--- src/rtl/puzzle3_kdigit_if.sv ---
// Digit stream into the K-digit accumulator: one optional digit per cycle
// plus a bank-close strobe that may ride on the same cycle.
interface puzzle3_kdigit_if;
    logic [3:0] data_in;
    logic       wr_en;
    logic       bank_end;

    modport master (output data_in, output wr_en, output bank_end);
    modport slave  (input  data_in, input  wr_en, input  bank_end);
endinterface

--- src/rtl/puzzle3_kdigit.sv ---
// Streaming maximum-K-digit-subsequence accumulator.
// best_q[j] holds the largest j-digit value that can be picked, in order,
// from the digits seen so far in the current bank. All j update in parallel
// from pre-edge values, so no bank buffering is needed. On bank close the
// K-digit result is registered (stage 1) and added to the running sum one
// cycle later (stage 2).
module puzzle3_kdigit #(
    parameter int DIGITS = 12,
    parameter int VAL_W  = 40,
    parameter int SUM_W  = 64,
    parameter int CNT_W  = 8
) (
    input  logic                 clk,
    input  logic                 rst_n,
    puzzle3_kdigit_if.slave      in_if,
    output logic                 bank_valid,
    output logic [VAL_W-1:0]     bank_max,
    output logic                 bank_short,
    output logic [SUM_W-1:0]     sum,
    output logic [CNT_W-1:0]     bank_count,
    output logic                 digit_err
);

    // Larger of two unsigned values of equal digit count.
    function automatic logic [VAL_W-1:0] max_u(input logic [VAL_W-1:0] a,
                                               input logic [VAL_W-1:0] b);
        return (a > b) ? a : b;
    endfunction

    // Append a decimal digit: v*10 + d, built from shifts to avoid a multiplier.
    function automatic logic [VAL_W-1:0] mul10_add(input logic [VAL_W-1:0] v,
                                                   input logic [3:0]       d);
        return (v << 3) + (v << 1) + VAL_W'(d);
    endfunction

    // Increment that sticks at lim.
    function automatic logic [CNT_W-1:0] sat_inc(input logic [CNT_W-1:0] v,
                                                 input logic [CNT_W-1:0] lim);
        return (v >= lim) ? v : v + CNT_W'(1);
    endfunction

    logic [VAL_W-1:0] best_q  [1:DIGITS];
    logic [VAL_W-1:0] best_d  [1:DIGITS];
    logic [VAL_W-1:0] best_nx [1:DIGITS];
    logic [CNT_W-1:0] n_q, n_d, n_nx;
    logic             accept;

    logic             bank_valid_q, bank_valid_d;
    logic [VAL_W-1:0] bank_max_q,   bank_max_d;
    logic             bank_short_q, bank_short_d;
    logic [SUM_W-1:0] sum_q,        sum_d;
    logic [CNT_W-1:0] bank_count_q, bank_count_d;
    logic             digit_err_q,  digit_err_d;

    // DP step: fold the incoming digit into every best[j] (j needs j-1 prior digits).
    always_comb begin
        accept = in_if.wr_en && (in_if.data_in <= 4'd9);
        for (int j = 1; j <= DIGITS; j++) begin
            best_nx[j] = best_q[j];
        end
        n_nx = n_q;
        if (accept) begin
            best_nx[1] = max_u(best_q[1], VAL_W'(in_if.data_in));
            for (int j = 2; j <= DIGITS; j++) begin
                if (n_q >= CNT_W'(j - 1)) begin
                    best_nx[j] = max_u(best_q[j], mul10_add(best_q[j-1], in_if.data_in));
                end
            end
            n_nx = sat_inc(n_q, CNT_W'(DIGITS));
        end
    end

    // Bank close capture, DP clear, sticky error and the delayed accumulate.
    always_comb begin
        best_d       = best_nx;
        n_d          = n_nx;
        bank_valid_d = in_if.bank_end;
        bank_max_d   = bank_max_q;
        bank_short_d = bank_short_q;
        sum_d        = sum_q;
        bank_count_d = bank_count_q;
        digit_err_d  = digit_err_q | (in_if.wr_en && (in_if.data_in > 4'd9));

        if (in_if.bank_end) begin
            // A short bank never fills best[DIGITS]; report it explicitly as 0.
            bank_short_d = (n_nx < CNT_W'(DIGITS));
            bank_max_d   = bank_short_d ? '0 : best_nx[DIGITS];
            for (int j = 1; j <= DIGITS; j++) begin
                best_d[j] = '0;
            end
            n_d = '0;
        end

        if (bank_valid_q) begin
            sum_d        = sum_q + SUM_W'(bank_max_q);
            bank_count_d = sat_inc(bank_count_q, {CNT_W{1'b1}});
        end
    end

    // State registers; reset discards any partial bank immediately.
    always_ff @(posedge clk or negedge rst_n) begin
        if (!rst_n) begin
            for (int j = 1; j <= DIGITS; j++) begin
                best_q[j] <= '0;
            end
            n_q          <= '0;
            bank_valid_q <= 1'b0;
            bank_max_q   <= '0;
            bank_short_q <= 1'b0;
            sum_q        <= '0;
            bank_count_q <= '0;
            digit_err_q  <= 1'b0;
        end else begin
            for (int j = 1; j <= DIGITS; j++) begin
                best_q[j] <= best_d[j];
            end
            n_q          <= n_d;
            bank_valid_q <= bank_valid_d;
            bank_max_q   <= bank_max_d;
            bank_short_q <= bank_short_d;
            sum_q        <= sum_d;
            bank_count_q <= bank_count_d;
            digit_err_q  <= digit_err_d;
        end
    end

    assign bank_valid = bank_valid_q;
    assign bank_max   = bank_max_q;
    assign bank_short = bank_short_q;
    assign sum        = sum_q;
    assign bank_count = bank_count_q;
    assign digit_err  = digit_err_q;

endmodule

--- src/flat_wrapper.sv ---
// flat-port wrapper written by rule: the top's interface ports become plain ports
module puzzle3_kdigit_flat 
#(
    parameter int DIGITS = 12,
    parameter int VAL_W  = 40,
    parameter int SUM_W  = 64,
    parameter int CNT_W  = 8
)
  (clk, rst_n, bank_valid, bank_max, bank_short, sum, bank_count, digit_err, in_if_data_in, in_if_wr_en, in_if_bank_end);
  puzzle3_kdigit_if in_if_i ();
  input  logic clk;
  input  logic rst_n;
  output logic bank_valid;
  output logic [VAL_W-1:0] bank_max;
  output logic bank_short;
  output logic [SUM_W-1:0] sum;
  output logic [CNT_W-1:0] bank_count;
  output logic digit_err;
  input wire logic [$bits(in_if_i.data_in)-1:0] in_if_data_in;
  input wire logic [$bits(in_if_i.wr_en)-1:0] in_if_wr_en;
  input wire logic [$bits(in_if_i.bank_end)-1:0] in_if_bank_end;
  assign in_if_i.data_in = in_if_data_in;
  assign in_if_i.wr_en = in_if_wr_en;
  assign in_if_i.bank_end = in_if_bank_end;
  puzzle3_kdigit #(.DIGITS(DIGITS), .VAL_W(VAL_W), .SUM_W(SUM_W), .CNT_W(CNT_W)) u_core (.clk(clk), .rst_n(rst_n), .in_if(in_if_i), .bank_valid(bank_valid), .bank_max(bank_max), .bank_short(bank_short), .sum(sum), .bank_count(bank_count), .digit_err(digit_err));
endmodule
--- config.mk ---
export PLATFORM = ihp-sg13g2
export DESIGN_NAME = puzzle3_kdigit_flat
export DESIGN_NICKNAME = d
export VERILOG_FILES = /design/src/rtl/puzzle3_kdigit_if.sv /design/src/rtl/puzzle3_kdigit.sv /design/src/flat_wrapper.sv
export SDC_FILE = /design/constraint.sdc
export NUM_CORES = 2
export LEC_CHECK = 0
export ABC_AREA = 0
export ABC_CLOCK_PERIOD_IN_PS = 4800
export BUFFER_PORTS_ARGS = -buffer_cell sg13g2_buf_2
export CAP_MARGIN = 0
export CORE_UTILIZATION = 45
export DETAILED_ROUTE_END_ITERATION = 12
export MAX_ROUTING_LAYER = Metal4
export SETUP_SLACK_MARGIN = 0.3
export SLEW_MARGIN = 40
export SYNTH_ARGS = -nofsm -noshare
export SYNTH_HDL_FRONTEND = slang
export SYNTH_SLANG_ARGS = --single-unit
--- constraint.sdc ---
create_clock -name clk -period 4.8 [get_ports clk]
set_input_delay 0.24 -clock clk [delete_from_list [all_inputs] [get_ports clk]]
set_output_delay 0.24 -clock clk [all_outputs]
set_load 0.1 [all_outputs]
==> reports/qor.yml <==
synth_comb_area_leader: "simple AND/OR/NAND/NOR gates"
finalNonFillerCells: 12730
dp_cells: 12550
fmax_mhz: 234.3
port_buffers: 122
viasPerCell: 6.879
synth_warnings: 1
dp_hpwl_mm: 271.6
antenna_found_initial: 0
dp_slack_ps: 163.1
synth_seq_cells: 535
holdPathEnd: "u_core.best_q[155]"
drive_gt1_frac: 0.03018
ir_drop_mv: 5.301
worst_slack_ps: 531.5
synth-seq-area-share: 0.1788
multi_input_area_um2: 101600
finalWirelength_mm: 334.4
die-height_um: 605.7
worst_pin_slew_ps: 846.0
yosys.area_share.simple: 0.3238
end_kind: "flop"
worstPathArrival_ps: 4500
clkTransAtPathRegs_ps: 30
relSlewSlack: 0.6626
ant_nets: 0
grt_overflow: 0
path_class: "flop to flop"
finClkSkew_ps: 21.99
r2r_slack_ps: 530
synth_fp_nets: 12810
hold-path-cell-count: 2
avgSynthCellArea_um2: 11.45
cts_tree: "built"
routedWlPerCell_um: 26.28
synthCells: 12800
drv_cap: 0
grt_pass1_wl_mm: 522.9
seqCellArea_um2: 26210
num_rows: 150
final-setup-viol-count: 0
vias: 87530
layout_min_cycle_time_ps: 4269
clockRootBuffer: "buf_16"
fin_crit_sh: 0.8893
fp.dieW_um: 605.7
fanout_violations: 1
hp-start: "in_if_bank_end"
cts_buffer_depth: 3
synth_mux_area_frac: 0.02315
globalplace.congestion: 0.6341
synth_xor_area_frac: 0.1244
fin_tns_setup_ps: 0
slew_viol_final: 0
nets: 12720
clkLatencyLatePin_ps: 380
cts_buffers: 84
drt_iter0_drc: 6719
n_tap_cell: 0
coreArea_um2: 323300
leakagePower_nw: 11560
clkSinkCount: 535
grt.total_usage: 0.1535
finalPower_mw: 11.21
cp_data_required_time_ps: 5040
r2r-start: "u_core.best_q[121]"
finalHoldViolCount: 0
crit_path_start_kind: "flop"
dieArea_um2: 366800
diodes: 0
first_pass_iters: 6
ioPinCount: 123
syn_to_final_growth_pct: -0.05167
reg2reg_to: "u_core.best_q[101]"
grt_max_degree: 17
holdCritPathClass: "input pin to flop"
ff2ff_path_depth: 25
ys_types: 39
synth_area_um2: 146600
outcome: "finished with violations"
start_util: 0.4533
fillCellCount: 20570
drc: 0
synth_compound_area_frac: 0.2214
grt_pass1_vias: 80890
cp_max_fo: 8
power_density_nw_per_um2: 76.54
violations: "fanout limit"
rsz0062_at_grt: "yes"
ys.flop_type: "dfrbpq_1"
htreeDepth: 4
-- report_power, final --
| part | total, mW | switching, mW | internal [mW] |
|---|---|---|---|
| logic | 0.562 | 0.414 | 0.146 |
| clock network | 4.53 | 1.59 | 2.93 |
| registers | 6.12 | 0.0324 | 6.09 |
-- state kept, by name, summed over array words and instances, names as in the netlist --
signal             flops
u_core.bank_short      1
u_core.bank_valid      1
u_core.bank_count      8
u_core.sum            64
u_core.bank_max       40
u_core.best_q        412
u_core.n_q             8
u_core.digit_err       1
-- per-stage QoR --
| step | util | cell area (µm²) | hold WS (ps) |
|---|---|---|---|
| 2_1_floorplan | - | 146600 | 254.8 |
| 3_3_place_gp | 0.4371 | 141300 | 264.9 |
| 3_5_place_dp | 0.4371 | 141300 | 268.8 |
| 4_1_cts | 0.4508 | 145800 | 47.41 |
| 5_1_grt | 0.4530 | 146500 | 33.27 |
| 6_report | 0.4530 | 146500 | 111.7 |
-- metal layers --
metal | routed length (µm) | GRT usage
Metal5 | 0 | -
Metal4 | 25880 | 0.008186
Metal3 | 133900 | 0.1591
Metal2 | 174600 | 0.2918
-- synth_stat cells, drive strengths merged (277+ instances only) --
library cell,n,area share
a21o,277,0.024
a21oi,1062,0.066
a22oi,278,0.021
and2,331,0.020
buf,1695,0.11
dfrbpq,535,0.18
inv,478,0.018
nand2,1439,0.072
nand2b,455,0.028
nand3,440,0.027
nor2,963,0.048
nor3,386,0.024
o21ai,1415,0.088
or2,282,0.017
xnor2,915,0.091
xor2,341,0.034
-- worst max-delay path by stage --
stage / slack, ps / from / depth (start not counted) / end
4_1_cts: 340 / u_core.best_q[131] / 25 / u_core.best_q[101]
3_5_place_dp: 160 / in_if_data_in[3] / 26 / u_core.best_q[107]
2_1_floorplan: 1290 / u_core.sum[0] / 26 / u_core.sum[63]
6_report: 530 / u_core.best_q[121] / 25 / u_core.best_q[101]
3_3_place_gp: 210 / in_if_data_in[2] / 26 / u_core.best_q[169]
5_1_grt: 280 / u_core.best_q[131] / 26 / u_core.best_q[101]
-- placed cells by master, fill, tap and decap left out, types with 97 or more instances in the layout --
cell,n
or2_1,282
a21o_1,276
xor2_1,341
nor2_1,956
nor3_1,374
inv_1,474
o21ai_1,1415
xnor2_1,915
mux2_1,187
nor2b_1,269
a21oi_1,1047
nand4_1,137
dfrbpq_1,535
nand2b_1,454
or3_1,238
and2_1,331
nand3b_1,100
buf_1,1312
buf_16,97
nand3_1,440
a22oi_1,278
buf_2,186
nor4_1,133
a221oi_1,233
nand2_1,1426
-- cell type report --
type / instances / area share
inverters: 478 / 0.01782
repair buffers: 1521 / 0.07944
multi-input cells: 10090 / 0.6937
clock inverters: 1 / 0.00003716
clock buffers: 97 / 0.03004
flip-flops and latches: 535 / 0.1789
-- cells by family (layout without fill, tap and decap cells) --
| logic type | after synthesis | in the layout |
|---|---|---|
| muxes | 187 | 187 |
| xor gates and xnor gates | 1256 | 1256 |
| AOI/OAI and AO/OA | 3265 | 3265 |
| buffers and inverters | 2173 | 2097 |
| and+or+nand+nor | 5385 | 5385 |
| DFF | 535 | 535 |
-- critical path: stages, from the launching register on --
cell	delay, ps
dfrbpq_1	210
buf_1	190
xor2_1	290
nand4_1	180
and4_1	130
or4_1	280
a21o_1	190
a221oi_1	180
buf_2	140
o21ai_1	110
and2_1	140
o21ai_1	120
xor2_1	210
nor2_1	90
nor2_1	100
nand4_1	200
or4_1	240
and3_1	100
or4_1	200
a21o_1	120
o21ai_1	140
buf_8	170
buf_2	110
buf_2	160
nand2_1	80
o21ai_1	40
-- repair_timing --
action | CTS | global route
endpoints found under the setup margin | 0 | 307
hold buffers | 1 | 0
gates resized for setup | 0 | 21
endpoints found under the hold margin | 1 | 0
setup buffers | 0 | 75
(Power assumes the default switching activity.)
